File: src/rtl/alarm_set_controller.sv
// alarm_set_controller: owns the current-time (CT) and alarm (ST) registers,
// walks the user through time-set / alarm-set modes from three button pulses,
// drives the display select (S) and blink select (CW), and raises the alarm.
//
// Ports:
//   Clk       system clock
//   Clr       asynchronous active-low reset
//   tick_min  one-cycle pulse per minute
//   btn_mode  mode button pulse  (RUN -> TSET -> ASET -> RUN)
//   btn_next  field-select button pulse
//   btn_inc   increment button pulse
//   CT[14:0]  current time {day[2:0], hour[4:0] binary, min tens[2:0], min ones[3:0]}
//   ST[15:0]  alarm time   {enable, 3'b000, same layout as CT[11:0]}
//   S[1:0]    display select: [1] show ST, [0] edit active
//   CW[1:0]   blinking field: 00 none, 01 min, 10 hour, 11 day/enable
//   alarm     alarm active (level)
//
// Build option: define SET_TIMEOUT_EN to make the set modes fall back to RUN
// after two minute ticks with no button activity.
module alarm_set_controller #(
  parameter int unsigned DAYS  = 7,
  parameter int unsigned HOURS = 24
) (
  input  logic        Clk,
  input  logic        Clr,
  input  logic        tick_min,
  input  logic        btn_mode,
  input  logic        btn_next,
  input  logic        btn_inc,
  output logic [14:0] CT,
  output logic [15:0] ST,
  output logic [1:0]  S,
  output logic [1:0]  CW,
  output logic        alarm
);

  localparam int unsigned CT_W = 15;
  localparam int unsigned ST_W = 16;

  typedef enum logic [1:0] {M_RUN = 2'd0, M_TSET = 2'd1, M_ASET = 2'd2} mode_t;
  typedef enum logic [1:0] {F_MIN = 2'd0, F_HOUR = 2'd1, F_DAY = 2'd2, F_EN = 2'd3} field_t;

  mode_t            r_state, w_state;
  field_t           r_field, w_field;
  logic [CT_W-1:0]  r_ct, w_ct;
  logic [ST_W-1:0]  r_st, w_st;
  logic [1:0]       r_s, w_s;
  logic [1:0]       r_cw, w_cw;
  logic             r_alarm, w_alarm;
  logic             r_silence, w_silence;
  logic             w_match;
  logic             w_any_btn;
  logic             w_consume;
  logic             w_tick_ok;
`ifdef SET_TIMEOUT_EN
  logic [1:0]       r_cnt, w_cnt;
`endif

  // BCD minute increment, 59 wraps to 00
  function automatic logic [6:0] min_inc(input logic [6:0] m);
    logic [6:0] r;
    if (m[3:0] == 4'd9) begin
      r[3:0] = 4'd0;
      r[6:4] = (m[6:4] == 3'd5) ? 3'd0 : m[6:4] + 3'd1;
    end else begin
      r[3:0] = m[3:0] + 4'd1;
      r[6:4] = m[6:4];
    end
    return r;
  endfunction

  function automatic logic [4:0] hour_inc(input logic [4:0] h);
    return (h == 5'(HOURS - 1)) ? 5'd0 : h + 5'd1;
  endfunction

  function automatic logic [2:0] day_inc(input logic [2:0] d);
    return (d == 3'(DAYS - 1)) ? 3'd0 : d + 3'd1;
  endfunction

  // One-minute advance with carries minute -> hour -> day
  function automatic logic [14:0] ct_tick(input logic [14:0] c);
    logic [14:0] r;
    r      = c;
    r[6:0] = min_inc(c[6:0]);
    if (c[6:0] == 7'h59) begin
      r[11:7] = hour_inc(c[11:7]);
      if (c[11:7] == 5'(HOURS - 1)) r[14:12] = day_inc(c[14:12]);
    end
    return r;
  endfunction

  assign w_match   = r_st[15] && (r_ct[11:0] == r_st[11:0]) && (r_state == M_RUN);
  assign w_any_btn = btn_mode | btn_next | btn_inc;
  // A button press while the alarm sounds only silences it
  assign w_consume = r_alarm & w_any_btn;

  // Next-state, datapath and output decode
  always_comb begin
    w_state   = r_state;
    w_field   = r_field;
    w_ct      = r_ct;
    w_st      = r_st;
    w_silence = r_silence;
    w_tick_ok = tick_min && (r_state != M_TSET);
    w_s       = 2'b00;
    w_cw      = 2'b00;
    w_alarm   = 1'b0;
`ifdef SET_TIMEOUT_EN
    w_cnt     = r_cnt;
`endif

    if (w_consume) begin
      w_silence = 1'b1;
    end else if (btn_mode) begin
      case (r_state)
        M_RUN:   begin w_state = M_TSET; w_field = F_DAY;  end
        M_TSET:  begin w_state = M_ASET; w_field = F_HOUR; end
        default: begin w_state = M_RUN;  w_field = F_MIN;  end
      endcase
    end else if (btn_next) begin
      case (r_state)
        M_TSET: begin
          case (r_field)
            F_DAY:   w_field = F_HOUR;
            F_HOUR:  w_field = F_MIN;
            default: w_field = F_DAY;
          endcase
        end
        M_ASET: begin
          case (r_field)
            F_HOUR:  w_field = F_MIN;
            F_MIN:   w_field = F_EN;
            default: w_field = F_HOUR;
          endcase
        end
        default: ;
      endcase
    end else if (btn_inc) begin
      case (r_state)
        M_TSET: begin
          case (r_field)
            F_DAY:   w_ct[14:12] = day_inc(r_ct[14:12]);
            F_HOUR:  w_ct[11:7]  = hour_inc(r_ct[11:7]);
            F_MIN:   w_ct[6:0]   = min_inc(r_ct[6:0]);
            default: ;
          endcase
        end
        M_ASET: begin
          case (r_field)
            F_HOUR:  w_st[11:7] = hour_inc(r_st[11:7]);
            F_MIN:   w_st[6:0]  = min_inc(r_st[6:0]);
            F_EN:    w_st[15]   = ~r_st[15];
            default: ;
          endcase
        end
        default: ;
      endcase
    end

`ifdef SET_TIMEOUT_EN
    // Inactivity timeout: the second idle tick exits to RUN and is not applied
    if (r_state != M_RUN) begin
      if (w_any_btn) begin
        w_cnt = 2'd0;
      end else if (tick_min) begin
        if (r_cnt == 2'd1) begin
          w_state   = M_RUN;
          w_field   = F_MIN;
          w_tick_ok = 1'b0;
        end else begin
          w_cnt = r_cnt + 2'd1;
        end
      end
    end
    if (w_state == M_RUN) w_cnt = 2'd0;
`endif

    if (w_tick_ok) w_ct = ct_tick(w_ct);

    if (!w_consume && !w_match) w_silence = 1'b0;
    w_alarm    = w_match & ~w_silence;
    w_st[14:12] = 3'b000;

    case (w_state)
      M_TSET:  w_s = 2'b01;
      M_ASET:  w_s = 2'b11;
      default: w_s = 2'b00;
    endcase
    if (w_state != M_RUN) begin
      case (w_field)
        F_MIN:   w_cw = 2'b01;
        F_HOUR:  w_cw = 2'b10;
        default: w_cw = 2'b11;
      endcase
    end
  end

  // State and output registers
  always_ff @(posedge Clk or negedge Clr) begin
    if (!Clr) begin
      r_state   <= M_RUN;
      r_field   <= F_MIN;
      r_ct      <= '0;
      r_st      <= '0;
      r_s       <= 2'b00;
      r_cw      <= 2'b00;
      r_alarm   <= 1'b0;
      r_silence <= 1'b0;
`ifdef SET_TIMEOUT_EN
      r_cnt     <= 2'd0;
`endif
    end else begin
      r_state   <= w_state;
      r_field   <= w_field;
      r_ct      <= w_ct;
      r_st      <= w_st;
      r_s       <= w_s;
      r_cw      <= w_cw;
      r_alarm   <= w_alarm;
      r_silence <= w_silence;
`ifdef SET_TIMEOUT_EN
      r_cnt     <= w_cnt;
`endif
    end
  end

  assign CT    = r_ct;
  assign ST    = r_st;
  assign S     = r_s;
  assign CW    = r_cw;
  assign alarm = r_alarm;

endmodule

File: config.mk
export PLATFORM = ihp-sg13g2
export DESIGN_NAME = alarm_set_controller
export DESIGN_NICKNAME = d
export VERILOG_FILES = /design/src/rtl/alarm_set_controller.sv
export SDC_FILE = /design/constraint.sdc
export NUM_CORES = 1
export LEC_CHECK = 0
export BUFFER_PORTS_ARGS = -buffer_cell sg13g2_buf_1
export CELL_PAD_IN_SITES_DETAIL_PLACEMENT = 1
export CELL_PAD_IN_SITES_GLOBAL_PLACEMENT = 1
export CORE_MARGIN = 20
export CORE_UTILIZATION = 38
export CTS_BUF_LIST = sg13g2_buf_4
export CTS_CLUSTER_SIZE = 6
export DETAILED_ROUTE_END_ITERATION = 12
export PLACE_DENSITY_LB_ADDON = 0.25
export RECOVER_POWER = 25
export SLEW_MARGIN = 20
export SYNTH_ARGS = -nofsm -noshare
export SYNTH_HDL_FRONTEND = slang
export SYNTH_SLANG_ARGS = --single-unit
File: constraint.sdc
create_clock -name Clk -period 2.65 [get_ports Clk]
set_input_delay 0.3975 -clock Clk [delete_from_list [all_inputs] [get_ports Clk]]
set_output_delay 0.3975 -clock Clk [all_outputs]
set_load 0.01 [all_outputs]
==> impl_summary.log, run 1 <==
[metrics] run status: finished, final reports clean
[metrics] Max Transition Viols Final: 0
[metrics] clock-pin slew reported for the worst setup and hold paths after clock tree synthesis: 40 ps
[metrics] number of global-route vias before repair: 1754
[metrics] critical setup path kind: input port to flip-flop
[metrics] total clock buffers created by CTS: 9
[metrics] wire length of the first global-routing pass: 11.3 mm
[metrics] share of layout cells above drive strength 1: 4.46%
[metrics] half-perimeter wire length after placement: 5.88 mm
[metrics] setup repair after global routing missed its margin: no
[metrics] number of hold violations in the final report: 0
[metrics] headroom to the max-slew limit: 76.3%
[metrics] drt initial violations: 66
[metrics] Worst Setup End Kind: flip-flop
[metrics] commonest cells after routing, fill and taps aside: sg13g2_buf_1 (45), sg13g2_dfrbpq_1 (38), sg13g2_xnor2_1 (24)
[metrics] number of tap cells inserted: 0
[metrics] maximum operating frequency: 682 MHz
[metrics] Metal4 track demand over resource: 0%
[metrics] DRT Wirelength: 7.28 mm
[metrics] GR Util Metal3: 8.77%
[metrics] max-fanout violation count: 0
[metrics] Sw Ratio: 27.3%
[metrics] most common cell after layout, fill and taps aside: sg13g2_buf_1
[metrics] Metal3 Routed Length: 3.33 mm
[metrics] count of state elements after synthesis: 38
[metrics] CP Data Required Time: 2760 ps
[metrics] sum of negative setup slack: 0 ps
[metrics] Gate power share: 25.0%
[metrics] number of detailed-routing iterations run before antenna repair: 4
[metrics] PwrDens: 440 mW/mm^2
[metrics] sequential cell area fraction in the yosys report: 49.7%
[metrics] overall overflow remaining after global route: 0
[metrics] Final nets: 275
[metrics] average wire per standard cell: 27.1 um
[metrics] part of the total power dissipated in sequential elements: 61.5%
[metrics] total Metal4 wirelength after detailed routing: 75 um
[metrics] quantity of hold-fixing buffers added after cts: 0
[metrics] Yosys Warn Count: 1
[metrics] part of the power in the clock network: 13.6%
[metrics] overall track demand over capacity in global routing: 5.26%
[metrics] final-report setup violation count: 0
[metrics] maximum clock path buffer count: 2
[metrics] count of buffers from port buffering: 38
[metrics] CP max FO: 8
[metrics] worst hold path type: flip-flop to flip-flop
[metrics] vias per cell: 6.21
[metrics] total number of vias: 1671
[metrics] DRC viols: 0
[metrics] placer congestion estimate: 0.492
[metrics] clock tree from TritonCTS: built
[metrics] antenna violations before repair: 0
[metrics] area of the die: 0.0194 sq mm
[metrics] Metal2 track utilization from global routing: 12.7%
[metrics] die width: 139 um
[metrics] IO Count: 42
[metrics] count of different cell masters after synthesis: 30
[metrics] Final Skew: 3.94 ps
[metrics] Site Rows: 25
[metrics] grt peak-use layer: Metal2
[metrics] Mapped Avg Cell Area: 17.2 sq um
[metrics] Area growth syn-to-layout: 11.3%
[metrics] Worst EP arrival: 1570 ps
[metrics] Metal2 Routed Length: 3.87 mm
[metrics] Setup Fix Bufs, Post-CTS: 0
[metrics] count of inserted antenna diode cells: 0
[metrics] insertion delay of the later-clocked pin in the worst-skew pair: 220 ps
[metrics] leak pwr: 317 nW
[metrics] number of antenna-violating nets in the routed design: 0
[metrics] number of gates resized after CTS: 0
[metrics] cell internal pwr: 1.33 mW
[metrics] switching power summed over all nets: 0.500 mW
[metrics] post-layout min period: 1470 ps
[metrics] clock tree root driver cell: sg13g2_buf_4
[metrics] element type at the critical path start: input port
[metrics] number of maximum-capacitance constraint violations: 0
[metrics] worst IR drop on VDD: 7.02 mV
[metrics] maximum number of pins on one net before global-route repair: 9
[metrics] synthesized cell area: 0.00374 sq mm
[metrics] area inside the core boundary: 0.00934 sq mm
[metrics] CTS H-tree lvls: 3
[metrics] starting utilization of the core area: 40.1%
[metrics] CTS Sinks: 38
[metrics] finished layout cell area: 0.00417 sq mm
[metrics] Cell Area, Placed: 0.00402 sq mm
[metrics] transition at the pin with the smallest max-transition slack: 594 ps
[metrics] die outline height: 139 um
[metrics] fin crit share: 55.3%
[metrics] cell count after synthesis: 217
-- power by group through the flow --
stage	clock (mW)	sequential (mW)	combinational (mW)
4_1_cts	0.258	1.13	0.469
2_1_floorplan	0	1.12	0.301
3_3_place_gp	0	1.13	0.452
5_1_grt	0.279	1.15	0.513
3_5_place_dp	0	1.14	0.465
6_report	0.248	1.13	0.458
-- logic make-up after synthesis --
family | after synthesis | share of synthesized area, %
AO/OA/AOI/OAI | 29 | 7.85
buffers and inverters | 17 | 3.20
flip-flops | 38 | 49.7
XOR/XNOR | 28 | 10.9
multiplexers | 8 | 3.88
other | 1 | 0.194
AND/OR/NAND/NOR | 96 | 24.3
-- path summary, 6_finish.rpt --
kind                            start        end  slack [ps]  cells after the start
hold reg to reg             r_silence  r_silence         300                      2
min in group asynchronous         Clr      CT[7]         450                      1
setup reg to reg           r_state[0]     CT[14]        1210                      5
setup / recovery             btn_mode      ST[5]        1180                      6
max in group asynchronous         Clr      ST[2]        1670                      3
hold / removal              r_silence  r_silence         300                      2
-- metal layers --
| metal | vias to the layer above | share of wire [%] |
|---|---|---|
| Metal2 | 775 | 53 |
| Metal4 | 0 | 1.0 |
| Metal1 | 880 | - |
| Metal5 | - | 0 |
| Metal3 | 16 | 46 |
-- synthesized netlist by cell type (all sizes together) --
library cell | instances | share of area (%)
mux2 | 8 | 3.9
nand3 | 11 | 2.7
or4 | 1 | 0.39
and2 | 4 | 0.97
tielo | 1 | 0.19
xor2 | 4 | 1.6
a221oi | 2 | 0.78
inv | 11 | 1.6
nor2 | 12 | 2.3
nand2b | 9 | 2.3
o21ai | 11 | 2.7
nand3b | 5 | 1.7
nor4 | 3 | 0.87
nor3 | 7 | 1.9
and3 | 3 | 1.0
xnor2 | 24 | 9.3
buf | 6 | 1.6
a21o | 4 | 1.4
nand4 | 9 | 2.6
nand2 | 13 | 2.5
a21oi | 9 | 2.2
dfrbpq | 38 | 50
nor2b | 15 | 3.7
or2 | 2 | 0.48
and4 | 2 | 0.78
a22oi | 3 | 0.87
-- sequential cells by signal (all words and copies together), names as in the netlist --
| register | count |
|---|---|
| CT | 15 |
| CW | 2 |
| S | 2 |
| ST | 13 |
| alarm | 1 |
| r_field | 2 |
| r_silence | 1 |
| r_state | 2 |
-- critical path, cell delays in order --
cell and delay, ps:
sg13g2_buf_1 100, sg13g2_or2_1 170, sg13g2_nor3_2 270, sg13g2_nand3_1 250
sg13g2_or4_1 240, sg13g2_mux2_1 140
-- per-stage QoR --
step           setup WS (ps)  hold WS (ps)  power [mW]  instances  util (%)
3_3_place_gp            1050           278        1.59        258      43.1
3_5_place_dp             953           294        1.60        258      43.1
5_1_grt                 1090           330        1.94        269      44.6
4_1_cts                 1190           305        1.86        269      44.6
2_1_floorplan           1280           266        1.43        219         -
6_report                1180           298        1.83        269      44.6
-- layout make-up --
cell class              count  area (sq um)
fillers                   647          5180
flip-flops and latches     38          1860
multi-input cells         161          1750
repair buffers             45           327
clock buffers               9           131
inverters                  11          59.9
tie cells                   3          21.8
clock inverters             2          10.9
Note: power is estimated with default switching activity, not from simulation.
==> run 2, diff against run 1 <==
- clock period: 2.65 -> 1.3 ns (I/O delays scaled with it)
==> run 2 against run 1 <==
Against the previous run:
- non-clock buffer count grew 25
- wire length grew 2.8%
- register-to-register slack lost 1100 ps
- first-iteration DRC count grew 94%
- setup slack lost 1100 ps
- clock skew grew 2.3 ps
- worst hold slack lost 44 ps
- clock power grew 110%
- critical path type is now flip-flop to flip-flop
- largest power group unchanged
==> impl_summary.log, run 2 (same netlist as run 1, synthesis figures left out) <==
[metrics] element type at the critical path start: flip-flop (was input port)
[metrics] number of hold violations in the final report: 0 (unchanged)
[metrics] Final nets: 300 (was 275)
[metrics] number of detailed-routing iterations run before antenna repair: 4 (unchanged)
[metrics] CP max FO: 7 (was 8)
[metrics] fin crit share: 92.0%
[metrics] max FFs per register: 15 (unchanged)
[metrics] antenna violations before repair: 0 (unchanged)
[metrics] total area of multi-input combinational cells: 0.00175 sq mm (unchanged)
[metrics] average wire per standard cell: 25.5 um (was 27.1 um)
[metrics] number of tap cells inserted: 0 (unchanged)
[metrics] Post-Layout Cell Count: 294 (was 269)
[metrics] critical setup path kind: flip-flop to flip-flop (was input port to flip-flop)
[metrics] DRT Wirelength: 7.48 mm (was 7.28 mm)
[metrics] run status: finished, final reports clean (unchanged)
[metrics] switching power summed over all nets: 1.05 mW (was 0.500 mW)
[metrics] count of inserted antenna diode cells: 0 (unchanged)
[metrics] half-perimeter wire length after placement: 6.05 mm (was 5.88 mm)
[metrics] Site Rows: 25 (unchanged)
[metrics] clock-pin slew reported for the worst setup and hold paths after clock tree synthesis: 40 ps (about the same)
[metrics] vias per cell: 5.82 (was 6.21)
[metrics] placer congestion estimate: 0.493 (was 0.492)
[metrics] IO Count: 42 (unchanged)
[metrics] maximum number of pins on one net before global-route repair: 9 (unchanged)
[metrics] Sw Ratio: 27.5% (was 27.3%)
[metrics] die width: 139 um (unchanged)
[metrics] GR Util Metal3: 9.26% (was 8.77%)
[metrics] Gate power share: 27.5% (was 25.0%)
[metrics] leak pwr: 301 nW (was 317 nW)
[metrics] transition at the pin with the smallest max-transition slack: 228 ps (was 594 ps)
[metrics] placed cell count: 280 (was 258)
[metrics] insertion delay of the later-clocked pin in the worst-skew pair: 230 ps (was 220 ps)
[metrics] clock tree root driver cell: sg13g2_buf_4 (unchanged)
[metrics] Min Hold Slack: 254 ps (was 298 ps)
[metrics] Worst R2R End: ST[10] (was CT[14])
[metrics] total power after layout: 3.82 mW (was 1.83 mW)
[metrics] drt initial violations: 128 (was 66)
[metrics] max-fanout violation count: 0 (unchanged)
[metrics] slack of the worst reg-to-reg path: 100 ps (was 1210 ps)
[metrics] Worst EP arrival: 1310 ps (was 1570 ps)
[metrics] part of the power in the clock network: 13.7% (was 13.6%)
[metrics] part of the total power dissipated in sequential elements: 58.8% (was 61.5%)
[metrics] worst hold path type: input port to asynchronous set/reset pin (was flip-flop to flip-flop)
[metrics] Metal4 track demand over resource: 0% (unchanged)
[metrics] cell internal pwr: 2.77 mW (was 1.33 mW)
[metrics] count of buffers from port buffering: 38 (unchanged)
[metrics] starting utilization of the core area: 40.1% (unchanged)
[metrics] final-report setup violation count: 0 (unchanged)
[metrics] Filler Cell Count: 669 (was 647)
[metrics] share of layout cells above drive strength 1: 5.44% (was 4.46%)
[metrics] overall overflow remaining after global route: 0 (unchanged)
[metrics] Metal2 track utilization from global routing: 13.8% (was 12.7%)
[metrics] post-layout min period: 1200 ps
[metrics] Max Transition Viols Final: 0 (unchanged)
[metrics] area inside the core boundary: 0.00934 sq mm (unchanged)
[metrics] Area growth syn-to-layout: 16.3% (was 11.3%)
[metrics] worst IR drop on VDD: 7.35 mV (was 7.02 mV)
[metrics] quantity of hold-fixing buffers added after cts: 0 (unchanged)
[metrics] sum of negative setup slack: 0 ps (unchanged)
[metrics] maximum operating frequency: 836 MHz
[metrics] maximum clock path buffer count: 2 (unchanged)
[metrics] total number of vias: 1711 (was 1671)
[metrics] Reg2Reg Depth: 7 (was 5)
[metrics] CTS H-tree lvls: 3 (unchanged)
[metrics] number of antenna-violating nets in the routed design: 0 (unchanged)
[metrics] Worst Setup End Kind: flip-flop (unchanged)
[metrics] critical register-to-register path startpoint: r_state[0] (unchanged)
[metrics] clock tree from TritonCTS: built (unchanged)
[metrics] final standard cell utilization of the core: 46.6% (was 44.6%)
[metrics] Final Skew: 6.23 ps (was 3.94 ps)
[metrics] die outline height: 139 um (unchanged)
[metrics] CP Data Required Time: 1420 ps (was 2760 ps)
[metrics] most common cell after layout, fill and taps aside: sg13g2_buf_1 (unchanged)
[metrics] number of maximum-capacitance constraint violations: 0 (unchanged)
[metrics] overall track demand over capacity in global routing: 5.63% (was 5.26%)
[metrics] area used by sequential logic in the layout: 0.00186 sq mm (unchanged)
[metrics] grt peak-use layer: Metal2 (unchanged)
[metrics] DRC viols: 0 (unchanged)
[metrics] PwrDens: 877 mW/mm^2 (was 440 mW/mm^2)
[metrics] total clock buffers created by CTS: 9 (unchanged)
[metrics] headroom to the max-slew limit: 90.9% (was 76.3%)
[metrics] commonest cells after routing, fill and taps aside: sg13g2_buf_1 (66), sg13g2_dfrbpq_1 (38), sg13g2_xnor2_1 (24) (was sg13g2_buf_1 (45), sg13g2_dfrbpq_1 (38), sg13g2_xnor2_1 (24))
[metrics] wire length of the first global-routing pass: 12.2 mm (was 11.3 mm)
[metrics] CTS Sinks: 38 (unchanged)
[metrics] area of the die: 0.0194 sq mm (unchanged)
[metrics] number of global-route vias before repair: 1917 (was 1754)
run 2: cell types whose count changed in the layout (fill, tap and decap cells not counted), sizes merged:
cell and delta:
buf +25
run 2: stage by stage:
step / cell area, sq um / setup slack (ps)
detailed placement: 4190 / 51.2
CTS: 4340 / 41.3
global route: 4350 / -3.60
floorplan: 3760 / 105
global placement: 4190 / 56.3
finish: 4350 / 104
run 2: cell type report:
type / instances / share of cell area (%)
clock buffer: 9 / 3.00
clock inverter: 2 / 0.250
timing repair buffer: 70 / 11.8
inverter: 11 / 1.37
multi-input combinational: 161 / 40.3
sequential: 38 / 42.7
tie: 3 / 0.500
run 2: repair_timing:
item                       CTS  global route
gates resized for setup      0             2
setup endpoints to repair    0            10
setup buffers                0             3
run 2: worst max-delay path by stage:
stage,start,to,slack (ps),depth (start not counted)
6_report,r_state[0],ST[10],100,7
5_1_grt,r_state[0],ST[10],-4,7
4_1_cts,r_state[0],CT[13],40,7
3_5_place_dp,r_state[0],CT[13],50,7
3_3_place_gp,r_state[0],CT[13],60,7
2_1_floorplan,alarm,ST[6],110,5
run 2: power by group through the flow:
stage	registers, mW	logic, mW	clock network [mW]
3_3_place_gp	2.26	1.03	0
6_report	2.25	1.05	0.523
2_1_floorplan	2.29	0.614	0
3_5_place_dp	2.27	1.06	0
4_1_cts	2.25	1.06	0.547
5_1_grt	2.29	1.19	0.601
run 2: worst max-delay path, stage by stage (launching register included):
cell and delay (ps):
sg13g2_dfrbpq_1 180, sg13g2_buf_2 110, sg13g2_nand2b_1 130, sg13g2_nor3_2 110
sg13g2_buf_2 150, sg13g2_nand4_1 180, sg13g2_nor3_1 130, sg13g2_a21o_1 100
run 2: metal layers:
layer | part of all wire (%) | vias up | routed length [um]
Metal1 | - | 934 | -
Metal2 | 53 | 760 | 3960
Metal3 | 46 | 17 | 3460
Metal4 | 0.91 | 0 | 68
Metal5 | 0 | - | 0
==> run 3, diff against run 2 <==
- CELL_PAD_IN_SITES_DETAIL_PLACEMENT: 1 -> default
- CELL_PAD_IN_SITES_GLOBAL_PLACEMENT: 1 -> default
- PLACE_DENSITY_LB_ADDON: 0.25 -> default
==> run 3 against run 2 <==
Against the previous run:
- wire length is 9.0% lower
- final cell count decreased by 1.4%
- combinational power fell by 4%
- critical endpoint is now CT[10]
- die area unchanged
- sequential cell count is the same
- clock power fell by 2%
- largest cell class unchanged
- setup slack got worse by 15 ps
- clock-buffer cell count stayed put
- highest routed layer unchanged
- maximum frequency is 1.3% lower
- via count down 0.88%
- worst hold slack better by 21 ps
==> impl_summary.log, run 3 (same netlist as run 1, synthesis figures left out) <==
[metrics] CTS H-tree lvls: 3 (unchanged)
[metrics] Area growth syn-to-layout: 15.9% (was 16.3%)
[metrics] uppermost layer routed: Metal4 (unchanged)
[metrics] Gate power share: 27.0% (was 27.5%)
[metrics] worst IR drop on VDD: 11.2 mV (was 7.35 mV)
[metrics] hold path startpoint: btn_inc
[metrics] Cells on Worst Hold Path: 3
[metrics] transition at the pin with the smallest max-transition slack: 236 ps (was 228 ps)
[metrics] number of hold violations in the final report: 0 (unchanged)
[metrics] wire length of the first global-routing pass: 11.0 mm (was 12.2 mm)
[metrics] CTS Sinks: 38 (unchanged)
[metrics] max-fanout violation count: 0 (unchanged)
[metrics] switching power summed over all nets: 1.01 mW (was 1.05 mW)
[metrics] slowest stage delay, CP: 230 ps (was 180 ps)
[metrics] area inside the core boundary: 0.00934 sq mm (unchanged)
[metrics] total Metal4 wirelength after detailed routing: 82 um (was 68 um)
[metrics] CP Data Required Time: 1400 ps (was 1420 ps)
[metrics] Max Transition Viols Final: 0 (unchanged)
[metrics] PwrDens: 866 mW/mm^2 (was 877 mW/mm^2)
[metrics] Metal3 Routed Length: 3.09 mm (was 3.46 mm)
[metrics] number of detailed-routing iterations run before antenna repair: 4 (unchanged)
[metrics] cell internal pwr: 2.75 mW (was 2.77 mW)
[metrics] headroom to the max-slew limit: 90.6% (was 90.9%)
[metrics] count of inserted antenna diode cells: 0 (unchanged)
[metrics] ordered list of cells on the worst path: nor2b_1, nand4_1, o21ai_1, nand3_1, mux2_1 (was buf_2, nand2b_1, nor3_2, buf_2, nand4_1, nor3_1, a21o_1)
[metrics] Site Rows: 25 (unchanged)
[metrics] part of the total power dissipated in sequential elements: 59.4% (was 58.8%)
[metrics] maximum number of pins on one net before global-route repair: 9 (unchanged)
[metrics] slack of the worst reg-to-reg path: 90 ps (was 100 ps)
[metrics] share of layout cells above drive strength 1: 5.52% (was 5.44%)
[metrics] clock tree from TritonCTS: built (unchanged)
[metrics] total power after layout: 3.76 mW (was 3.82 mW)
[metrics] Worst Setup End Kind: flip-flop (unchanged)
[metrics] total number of vias: 1696 (was 1711)
[metrics] half-perimeter wire length after placement: 5.56 mm (was 6.05 mm)
[metrics] quantity of hold-fixing buffers added after cts: 0 (unchanged)
[metrics] Reg2Reg Depth: 5 (was 7)
[metrics] average wire per standard cell: 23.5 um (was 25.5 um)
[metrics] run status: finished, final reports clean (unchanged)
[metrics] number of maximum-capacitance constraint violations: 0 (unchanged)
[metrics] number of global-route vias before repair: 1771 (was 1917)
[metrics] leak pwr: 326 nW (was 301 nW)
[metrics] CP max FO: 5 (was 7)
[metrics] clock-pin slew reported for the worst setup and hold paths after clock tree synthesis: 40 ps (about the same)
[metrics] IO Count: 42 (unchanged)
[metrics] critical register-to-register path startpoint: CT[0] (was r_state[0])
[metrics] Min Hold Slack: 275 ps (was 254 ps)
[metrics] die width: 139 um (unchanged)
[metrics] vias per cell: 5.85 (was 5.82)
[metrics] final-report setup violation count: 0 (unchanged)
[metrics] clock tree root driver cell: sg13g2_buf_4 (unchanged)
[metrics] post-placement setup slack: 59.1 ps (was 51.2 ps)
[metrics] Final nets: 296 (was 300)
[metrics] most common cell after layout, fill and taps aside: sg13g2_buf_1 (unchanged)
[metrics] master of the slowest instance on the critical path: sg13g2_dfrbpq_1 (unchanged)
[metrics] Metal2 Routed Length: 3.64 mm (was 3.96 mm)
[metrics] element type at the critical path start: flip-flop (unchanged)
[metrics] overall track demand over capacity in global routing: 5.10% (was 5.63%)
[metrics] worst hold path type: input port to flip-flop (was input port to asynchronous set/reset pin)
[metrics] sum of negative setup slack: 0 ps (unchanged)
[metrics] fin crit share: 93.1% (was 92.0%)
[metrics] Final Skew: 7.10 ps (was 6.23 ps)
[metrics] die outline height: 139 um (unchanged)
[metrics] drt initial violations: 72 (was 128)
[metrics] Post-Layout Cell Count: 290 (was 294)
[metrics] insertion delay of the later-clocked pin in the worst-skew pair: 220 ps (was 230 ps)
[metrics] maximum clock path buffer count: 2 (unchanged)
[metrics] area of the die: 0.0194 sq mm (unchanged)
[metrics] commonest cells after routing, fill and taps aside: sg13g2_buf_1 (63), sg13g2_dfrbpq_1 (38), sg13g2_xnor2_1 (24) (was sg13g2_buf_1 (66), sg13g2_dfrbpq_1 (38), sg13g2_xnor2_1 (24))
[metrics] number of tap cells inserted: 0 (unchanged)
[metrics] Worst EP arrival: 1320 ps (was 1310 ps)
[metrics] starting utilization of the core area: 40.1% (unchanged)
[metrics] part of the power in the clock network: 13.7% (about the same)
[metrics] antenna violations before repair: 0 (unchanged)
[metrics] max FFs per register: 15 (unchanged)
[metrics] maximum operating frequency: 826 MHz (was 836 MHz)
[metrics] post-layout min period: 1210 ps (was 1200 ps)
[metrics] total clock buffers created by CTS: 9 (unchanged)
[metrics] count of buffers from port buffering: 38 (unchanged)
[metrics] placed cell count: 277 (was 280)
[metrics] Sw Ratio: 26.8% (was 27.5%)
[metrics] worst path setup slack after routing: 89.1 ps (was 104 ps)
[metrics] sink of the worst hold path: r_silence
[metrics] Worst R2R End: CT[10] (was ST[10])
[metrics] DRC viols: 0 (unchanged)
[metrics] number of antenna-violating nets in the routed design: 0 (unchanged)
[metrics] DRT Wirelength: 6.81 mm (was 7.48 mm)
[metrics] placer congestion estimate: 0.500 (was 0.493)
[metrics] overall overflow remaining after global route: 0 (unchanged)
[metrics] critical setup path kind: flip-flop to flip-flop (unchanged)
run 3: power groups by stage:
stage               Sequential [mW]  Clock, mW  Combinational [mW]
floorplan                      2.29          0               0.614
global placement               2.26          0                1.02
detailed placement             2.26          0                1.02
CTS                            2.24      0.537                1.03
global route                   2.28      0.580                1.14
finish                         2.23      0.513                1.01
run 3: cell type report:
cell class,instances,area [sq um]
fill,579,5000
sequential,38,1860
multi-input combinational,161,1770
timing repair buffer,66,490
clock buffer,9,131
inverter,11,59.9
tie,3,21.8
clock inverter,2,10.9
run 3: worst max path at each step:
stage	start	endpoint	slack (ps)	cells after the start
6_report	CT[0]	CT[10]	90	5
5_1_grt	CT[0]	CT[10]	-20	5
4_1_cts	r_state[0]	CT[10]	70	6
3_5_place_dp	btn_inc	CT[10]	60	7
3_3_place_gp	btn_inc	CT[12]	60	7
2_1_floorplan	alarm	ST[6]	110	5
run 3: worst max-delay path, delay by kind of cell, from the launching register on:
kind,cells,cell delay (ps)
AOI/OAI and AO/OA,1,210
DFF,1,230
muxes,1,170
and+or+nand+nor,3,490
run 3: metal layers:
metal,GRT usage [%],vias to the layer above
Metal1,-,925
Metal2,12.8,753
Metal3,8.19,18
Metal4,0,0
Metal5,0,-
run 3: timing repair:
action,in CTS,in global routing
setup endpoints to repair,0,4
resized for setup,0,3
setup buffers,0,2
run 3: stage by stage:
stage / cell area (sq um) / utilization (%)
floorplan: 3760 / -
global placement: 4180 / 44.7
detailed placement: 4180 / 44.7
CTS: 4320 / 46.3
global route: 4340 / 46.4
finish: 4340 / 46.4
